[src/rtl/apb_follower_regbank.sv]
`default_nettype none
// ============================================================================
// Module      : apb_follower_regbank
// Description : APB completer with a word-addressed register bank. Register 0
//               is a read-only ID. Each transfer inserts a fixed number of wait
//               states. Out-of-range indices and writes to the ID register
//               return PSLVERR. The address MSB selects between two followers
//               behind the same leader, so it is not decoded here.
// Revision    : 1.0 - initial release
// ============================================================================
module apb_follower_regbank #(
    parameter int                    ADDR_WIDTH  = 10,
    parameter int                    DATA_WIDTH  = 16,
    parameter int                    NUM_REGS    = 16,
    parameter int                    WAIT_CYCLES = 2,
    parameter logic [DATA_WIDTH-1:0] ID_VALUE    = 16'hA5B0
) (
    input  logic                  PCLK,
    input  logic                  PRESET,
    input  logic                  PSEL,
    input  logic                  PENABLE,
    input  logic                  PWRITE,
    input  logic [ADDR_WIDTH-1:0] PADDR,
    input  logic [DATA_WIDTH-1:0] PWDATA,
    output logic                  PREADY,
    output logic [DATA_WIDTH-1:0] PRDATA,
    output logic                  PSLVERR,
    output logic                  reg_wr_strobe,
    output logic [ADDR_WIDTH-2:0] reg_wr_idx
);

    localparam int IDX_W = ADDR_WIDTH - 1;
    localparam int CNT_W = (WAIT_CYCLES > 0) ? $clog2(WAIT_CYCLES + 1) : 1;

    localparam logic [CNT_W-1:0] c_WAIT_LOAD = CNT_W'(WAIT_CYCLES);
    // One bit wider than the index so NUM_REGS == 2^IDX_W still fits
    localparam logic [IDX_W:0]   c_NUM_REGS  = (IDX_W + 1)'(NUM_REGS);

    typedef enum logic [0:0] {
        IDLE   = 1'b0,
        ACCESS = 1'b1
    } state_t;

    state_t                  state_q, state_d;
    logic [CNT_W-1:0]        cnt_q, cnt_d;
    logic [IDX_W-1:0]        addr_q, addr_d;
    logic                    wr_q, wr_d;
    logic [DATA_WIDTH-1:0]   wdata_q, wdata_d;
    logic [DATA_WIDTH-1:0]   regs_q [1:NUM_REGS-1];
    logic                    wr_strobe_q;
    logic [IDX_W-1:0]        wr_idx_q;

    logic                    w_done;
    logic                    w_err;
    logic                    w_commit;
    logic [DATA_WIDTH-1:0]   w_rd_word;
    logic                    w_unused_sel;

    // Follower-select bit is consumed by the leader's decode, not here
    assign w_unused_sel = PADDR[ADDR_WIDTH-1];

    // Decode of the latched transfer: error and the completion cycle.
    // Completion is masked while reset is asserted so an aborted transfer
    // never shows PREADY.
    assign w_err    = ({1'b0, addr_q} >= c_NUM_REGS) || (wr_q && (addr_q == '0));
    assign w_done   = (state_q == ACCESS) && PSEL && PENABLE && (cnt_q == '0) && !PRESET;
    assign w_commit = w_done && wr_q && !w_err;

    // Read mux over the ID constant and the storage registers
    always_comb begin
        w_rd_word = '0;
        if (addr_q == '0) begin
            w_rd_word = ID_VALUE;
        end
        for (int i = 1; i < NUM_REGS; i++) begin
            if (addr_q == IDX_W'(i)) begin
                w_rd_word = regs_q[i];
            end
        end
    end

    // FSM state and latched transfer fields
    always_ff @(posedge PCLK) begin
        if (PRESET) begin
            state_q <= IDLE;
            cnt_q   <= '0;
            addr_q  <= '0;
            wr_q    <= 1'b0;
            wdata_q <= '0;
        end else begin
            state_q <= state_d;
            cnt_q   <= cnt_d;
            addr_q  <= addr_d;
            wr_q    <= wr_d;
            wdata_q <= wdata_d;
        end
    end

    // Next-state logic and response outputs
    always_comb begin
        state_d = state_q;
        cnt_d   = cnt_q;
        addr_d  = addr_q;
        wr_d    = wr_q;
        wdata_d = wdata_q;
        PREADY  = w_done;
        PSLVERR = w_done && w_err;
        PRDATA  = (w_done && !wr_q && !w_err) ? w_rd_word : '0;

        case (state_q)
            IDLE: begin
                // SETUP phase: capture everything so later bus changes are ignored
                if (PSEL && !PENABLE) begin
                    state_d = ACCESS;
                    addr_d  = PADDR[IDX_W-1:0];
                    wr_d    = PWRITE;
                    wdata_d = PWDATA;
                    cnt_d   = c_WAIT_LOAD;
                end
            end
            ACCESS: begin
                if (!(PSEL && PENABLE)) begin
                    // Requester left the access phase early: drop the transfer
                    state_d = IDLE;
                end else if (cnt_q != '0) begin
                    cnt_d = cnt_q - CNT_W'(1);
                end else begin
                    state_d = IDLE;
                end
            end
            default: begin
                state_d = IDLE;
            end
        endcase
    end

    // Register storage; the write lands on the edge closing the PREADY cycle
    always_ff @(posedge PCLK) begin
        if (PRESET) begin
            for (int i = 1; i < NUM_REGS; i++) begin
                regs_q[i] <= '0;
            end
        end else if (w_commit) begin
            for (int i = 1; i < NUM_REGS; i++) begin
                if (addr_q == IDX_W'(i)) begin
                    regs_q[i] <= wdata_q;
                end
            end
        end
    end

    // Write-commit notification, visible the cycle after the commit edge
    always_ff @(posedge PCLK) begin
        if (PRESET) begin
            wr_strobe_q <= 1'b0;
            wr_idx_q    <= '0;
        end else begin
            wr_strobe_q <= w_commit;
            if (w_commit) begin
                wr_idx_q <= addr_q;
            end
        end
    end

    assign reg_wr_strobe = wr_strobe_q;
    assign reg_wr_idx    = wr_idx_q;

endmodule
`default_nettype wire

[config.mk]
export PLATFORM = asap7
export DESIGN_NAME = apb_follower_regbank
export DESIGN_NICKNAME = d
export VERILOG_FILES = /design/src/rtl/apb_follower_regbank.sv
export SDC_FILE = /design/constraint.sdc
export NUM_CORES = 1
export LEC_CHECK = 0
export BUFFER_PORTS_ARGS = -buffer_cell BUFx3_ASAP7_75t_R
export CAP_MARGIN = 25
export CORE_UTILIZATION = 57
export CORNER = WC
export DETAILED_ROUTE_END_ITERATION = 6
export PLACE_DENSITY = 0.77
export SETUP_SLACK_MARGIN = 2.0
export SYNTH_ARGS = -nofsm -noshare
export SYNTH_HDL_FRONTEND = slang
export SYNTH_SLANG_ARGS = --single-unit
[constraint.sdc]
# times in ps, capacitances in fF
create_clock -name PCLK -period 670 [get_ports PCLK]
set_input_delay 100.5 -clock PCLK [delete_from_list [all_inputs] [get_ports PCLK]]
set_output_delay 100.5 -clock PCLK [all_outputs]
set_load 10 [all_outputs]
After elaboration in Yosys (flattened, before gate mapping)
Memory sizes are Yosys's and may differ from the RTL's.
Cells that the tools add are included.
{"block": "classes", "n_addsub": 1, "order_cmp": 1, "eq_ne": 18, "n_mux": 102, "bitwise_logic": 16, "reduce_logical": 22}
{"cell": "2-to-1 mux 16 bit", "n": 32}
{"cell": "== test 9 x 4 -> 1 bit, second input constant", "n": 8}
{"cell": "2-to-1 mux 1 bit", "n": 65}
{"cell": "== test 9 x 3 -> 1 bit, second input constant", "n": 4}
{"cell": "== test 9 x 2 -> 1 bit, second input constant", "n": 2}
{"cell": "bitwise OR 1 bit", "n": 15}
{"cell": "logical AND 1 bit", "n": 12}
{"cell": "== test 9 x 1 -> 1 bit, second input constant", "n": 1}
{"cell": ">= comparator 9 x 5 -> 1 bit, second input constant", "n": 1}
{"cell": "zero test 9 bit", "n": 1}
{"cell": "2-to-1 mux 2 bit", "n": 3}
{"cell": "zero test 1 bit", "n": 4}
{"cell": "inequality test 2 x 1 -> 1 bit, second input constant", "n": 2}
{"cell": "one-hot mux 2 bit (2 select lines)", "n": 1}
{"cell": "AND reduction 3 bit", "n": 1}
{"cell": "zero test 2 bit", "n": 1}
{"cell": "inequality test 2 bit, second input constant", "n": 1}
{"cell": "one-hot mux 1 bit (2 select lines)", "n": 1}
{"cell": "AND reduction 2 bit", "n": 1}
{"cell": "nonzero test 2 bit", "n": 1}
{"cell": "subtractor 2 x 1 -> 2 bit, second input constant", "n": 1}
{"cell": "logical OR 1 bit", "n": 1}
{"cell": "NOT 1 bit", "n": 1}
{"block": "word_totals", "register_bits": 39, "mem_bits_rw": 240, "output_inout_bits": 28, "wordCells": 168, "memories": 1}
{"memory": "regs_q", "depth": 15, "word_bits": 16, "rd": 15, "rd_clocked_by_memory_dff": 0, "wr": 15, "line": "49", "source": "logic [DATA_WIDTH-1:0] regs_q [1:NUM_REGS-1];"}

Logic depth before layout (Yosys ltp)
{"block": "logic_depth", "ltp_word": 18, "depth_mapped": 12, "ltp_nobuf": 8}

Worst setup path before layout
Ideal clock, no wire load.
{"block": "synth_path", "path_type": "input to output", "start": "input PRESET", "end": "output PRDATA[10]", "t_arrival_ps": 543.3, "required_time_ps": 569.5, "path_slack_ps": 26.2, "cell_stages": 10, "path_buffers": 3, "cell_sequence": "BUFx3 > INVx2 > AND4x1 > BUFx3 > AND2x4 > NAND2x1 > BUFx2 > AO21x1 > AO221x1 > AOI21x1"}
{"block": "synth_between", "elab_chain_cells": 5}
{"item": "start: declaration", "line": "19", "source": "input logic PRESET,"}
{"item": "zero test 1 bit", "line": "66", "source": "assign w_done = (state_q == ACCESS) && PSEL && PENABLE && (cnt_q == '0) && !PRESET;"}
{"item": "logical AND 1 bit", "line": "66"}
{"item": "via PREADY", "line": "25", "source": "output logic PREADY,"}
{"item": "logical AND 1 bit (2 in a row)", "line": "108", "source": "PRDATA = (w_done && !wr_q && !w_err) ? w_rd_word : '0;"}
{"item": "2-to-1 mux 16 bit", "line": "108"}
{"item": "end: declaration", "line": "26", "source": "output logic [DATA_WIDTH-1:0] PRDATA,"}
The timed path passes the listed nets, and every way through them passes these cells.

Worst setup path after layout
{"block": "layout_path", "start": "register addr_q[7]", "end": "output PRDATA[14]"}
{"block": "layout_between", "elab_chain_cells": 17, "word_cells_on_any_way": 37}
{"item": "start: declaration", "line": "46", "source": "logic [IDX_W-1:0] addr_q, addr_d;"}
{"item": "start signal: assignment", "line": "93", "source": "addr_q <= addr_d;"}
{"item": "== test 9 x 1 -> 1 bit", "line": "76", "source": "if (addr_q == IDX_W'(i)) begin"}
{"item": "2-to-1 mux 16 bit (15 in a row)", "line": "76"}
{"item": "2-to-1 mux 16 bit (*)", "line": "108"}
Every way passes the cells marked *; elsewhere a longest branch is shown, timed or not.

==> reports/qor.txt <==
Antenna-violating nets left: 0
Number of placed instances with taps included: 1,519
Peak VDD IR: 1160 uV
Setup TNS: -1334 ps
Count of input and output buffers: 57
Reg-to-reg slack, setup: 51 ps
Power per standard cell area: 3700 nW/um^2
Synthesized area divided by synthesized cell count: 0.136 sq um
Critical path arrival: 668 ps
CP endpoint: PRDATA[14]
Worst Setup Path Type: register to output port
CP startpoint: addr_q[7]$_SDFFE_PP0P_
Count of state elements after synthesis: 279
Leading post-synthesis cells by cell area: DFFHQNx1_ASAP7_75t_R, OAI21x1_ASAP7_75t_R, OR3x1_ASAP7_75t_R
Number of endpoints with negative hold slack in the final report: 0
Cell area after synthesis: 196 sq um
Violated checks: setup timing
Post-route DRC violation count: 0
Initial Util: 0.578
Leak Pwr: 2950 nW
Yosys top cell by area: DFFHQNx1_ASAP7_75t_R
Vias in the first global route: 12,300
Number of buffers created by CTS: 36
Number of unique standard cell types used by synthesis: 35
Post-synth top area share: 0.415
Fin worst setup slack: -98.2 ps
Kind of capture point of the worst setup path: output port
Launch point of the worst reg-to-reg path: addr_q[7]$_SDFFE_PP0P_
Syn nets: 1,467
Slew at the pin with the worst max-slew slack: 314 ps
Sequential cell area fraction in the yosys report: 0.415
Clock-pin slew on the worst setup and hold paths: 22 ps
R2r endpoint: regs_q[0][138]$_SDFFCE_PN0P_
Number of vias per cell: 8.59
Post-route cell area: 211 sq um
Highest attainable clock frequency: 1300 MHz
Tcrit/Tclk final: 1.15
Cell area reported after detailed placement: 196 sq um
Proportion of layout cells with a drive suffix above 1: 0.287
Die width: 20.5 microns
CTS sink cnt: 279
Count of routing violations after the opening detailed-route iteration: 483
Startpoint Class: register
Wire length of the first global-routing pass: 6710 microns
CTS Buffer Depth: 3
Startpoint of the most critical hold path: PRESET
Number of warning messages in the yosys log: 2
Total Die Area: 422 sq um
Via Count: 13,900
Worst-case clock skew: 10.3 ps
Latest clock arrival within the worst-skew pair: 138 ps
Global-route congestion overflow total: 0
Filler cell count in the final layout: 1,652
Maximum number of pins on one net before global-route repair: 133
Period minus WS final: 768 ps
Detailed-routed wire length on M4: 599 microns
Routed wirelength normalized by instance count: 2.70 microns
Die Y: 20.5 microns
I/O pin cnt: 59
Setup slack after placement: 19.7 ps
Normalized max-slew margin: 0.0183
RePlAce Congestion: 0.619
Number of max-capacitance violations reported: 0
M2 Wirelength: 1600 microns
Hold WC Path Type: input pin to register
Number of optimization iterations in the first detailed-route pass: 4
Nets: 1,496
Number of antenna cells inserted: 0
Worst EP required: 570 ps
Detailed placer's ending HPWL: 2820 microns
Maximum fanout encountered on the critical timing path: 6
Synth Instances: 1,436
Area of the core region: 339 sq um
Global-route usage over all layers: 0.122
Routed wire length: 4380 microns
Worst Reg-to-Reg Cells: 10
H-tree depth: 2
Clock tree root buffer cell: BUFx4_ASAP7_75t_R
Number of setup violations in the final report: 16
Layout-stage area growth over the synthesis result: 7.66%
Non-filler instance count after layout: 1,622
M3 wire length: 2060 microns
TritonCTS clock tree: done
Status: finished, violations left
Unrepaired setup endpoints after global routing: true
Standard-cell row count: 68
Max-slew violation count: 0
Final core utilization: 0.622
==> logic make-up (layout without fill, tap and decap cells) <==
| group | count (synthesis) | count (layout) | share of synthesized area |
|---|---|---|---|
| flip-flops | 279 | 279 | 0.415 |
| AO/OA/AOI/OAI | 501 | 501 | 0.300 |
| AND/OR/NAND/NOR | 416 | 418 | 0.197 |
| buffers and inverters | 240 | 288 | 0.0877 |
==> synthesized netlist by cell type <==
master / instances
DFFHQNx1_ASAP7_75t_R: 279
OAI21x1_ASAP7_75t_R: 264
OR3x1_ASAP7_75t_R: 242
BUFx2_ASAP7_75t_R: 142
INVx1_ASAP7_75t_R: 64
NAND2x1_ASAP7_75t_R: 60
OA211x2_ASAP7_75t_R: 49
AO21x1_ASAP7_75t_R: 46
AND2x2_ASAP7_75t_R: 37
OA21x2_ASAP7_75t_R: 37
AO221x1_ASAP7_75t_R: 26
AOI21x1_ASAP7_75t_R: 26
AO32x1_ASAP7_75t_R: 22
BUFx6f_ASAP7_75t_R: 16
NOR2x1_ASAP7_75t_R: 16
AND3x1_ASAP7_75t_R: 14
OA222x2_ASAP7_75t_R: 13
BUFx3_ASAP7_75t_R: 10
NAND2x2_ASAP7_75t_R: 10
OR2x2_ASAP7_75t_R: 8
AND4x1_ASAP7_75t_R: 7
AOI22x1_ASAP7_75t_R: 7
AND2x4_ASAP7_75t_R: 6
BUFx4f_ASAP7_75t_R: 6
OA22x2_ASAP7_75t_R: 6
OR4x1_ASAP7_75t_R: 6
AND5x2_ASAP7_75t_R: 3
NAND3x1_ASAP7_75t_R: 3
AND3x2_ASAP7_75t_R: 2
AO222x2_ASAP7_75t_R: 2
INVx2_ASAP7_75t_R: 2
OAI22x1_ASAP7_75t_R: 2
AND4x2_ASAP7_75t_R: 1
AOI211x1_ASAP7_75t_R: 1
NAND3x2_ASAP7_75t_R: 1
==> flip-flops by register name (all words and copies together), names as in the netlist <==
register / count
addr_q: 9
wr_q: 1
reg_wr_idx: 9
regs_q: 240
cnt_q: 2
wdata_q: 16
state_q: 1
reg_wr_strobe: 1
==> power by group <==
part | switching [W] | internal [W] | total (W)
clock | 0.000137 | 0.000169 | 0.000306
combinational | 0.0000482 | 0.0000293 | 0.0000796
sequential | 0.00000230 | 0.000392 | 0.000395
==> layout make-up <==
cell class	instances	area (sq um)	share of cell area
multi-input cells	919	99.2	0.471
flip-flops and latches	279	81.4	0.386
repair buffers	163	15.0	0.0712
clock buffers	57	7.92	0.0376
well taps	136	3.97	0.0188
inverters	66	2.96	0.0140
clock inverters	2	0.394	0.00187
==> layout by cell type, fill, tap and decap left out, types with 22 or more instances in the layout <==
cell type             instances
DFFHQNx1_ASAP7_75t_R        278
OAI21x1_ASAP7_75t_R         264
OR3x1_ASAP7_75t_R           242
BUFx2_ASAP7_75t_R            84
INVx1_ASAP7_75t_R            61
BUFx3_ASAP7_75t_R            60
NAND2x1_ASAP7_75t_R          52
OA211x2_ASAP7_75t_R          49
AO21x1_ASAP7_75t_R           42
OA21x2_ASAP7_75t_R           37
BUFx8_ASAP7_75t_R            33
AND2x2_ASAP7_75t_R           31
AOI21x1_ASAP7_75t_R          26
AO221x1_ASAP7_75t_R          26
BUFx6f_ASAP7_75t_R           26
AO32x1_ASAP7_75t_R           22
==> critical path, cell delays in order (launching register included) <==
cell and delay, ps:
DFFHQNx1_ASAP7_75t_R 89, BUFx3_ASAP7_75t_R 37, AND5x2_ASAP7_75t_R 77, AND5x2_ASAP7_75t_R 76, AOI22x1_ASAP7_75t_R 24, AO221x1_ASAP7_75t_R 47, OA211x2_ASAP7_75t_R 55, OA211x2_ASAP7_75t_R 55
AOI21x1_ASAP7_75t_R 25, BUFx6f_ASAP7_75t_R 39
==> layer usage <==
layer | share of wire | vias up | global-route usage
M1 | - | 5158 | -
M2 | 0.37 | 7635 | 0.305
M3 | 0.47 | 1031 | 0.237
M4 | 0.14 | 104 | 0.0311
M5 | 0.026 | 0 | 0.0241
M6 | 0 | 0 | 0
M7 | 0 | - | 0
==> stage by stage <==
step | power [W] | hold WS [ps]
6_report | 0.000781 | 7.62
5_1_grt | 0.000796 | 0.0988
4_1_cts | 0.000779 | 3.11
3_5_place_dp | 0.000479 | 79.7
3_3_place_gp | 0.000479 | 79.7
2_1_floorplan | 0.000468 | 77.4
==> repair_timing <==
| item | CTS | global route |
|---|---|---|
| cloned | 5 | 0 |
| pin swaps | 18 | 12 |
| setup endpoints to repair | 16 | 16 |
| resized for setup | 93 | 6 |
| setup buffers | 23 | 7 |
| endpoints found under the hold margin | 3 | 7 |
| hold buffers | 3 | 7 |
==> worst min path at each step <==
stage / end / depth (start not counted)
6_report: cnt_q[0]$_SDFFE_PP0P_ / 3
3_5_place_dp: reg_wr_idx[6]$_SDFFE_PP0P_ / 1
3_3_place_gp: reg_wr_idx[5]$_SDFFE_PP0P_ / 1
2_1_floorplan: reg_wr_idx[4]$_SDFFE_PP0P_ / 1
4_1_cts: cnt_q[0]$_SDFFE_PP0P_ / 3
5_1_grt: cnt_q[0]$_SDFFE_PP0P_ / 3
(Power assumes the default switching activity.)
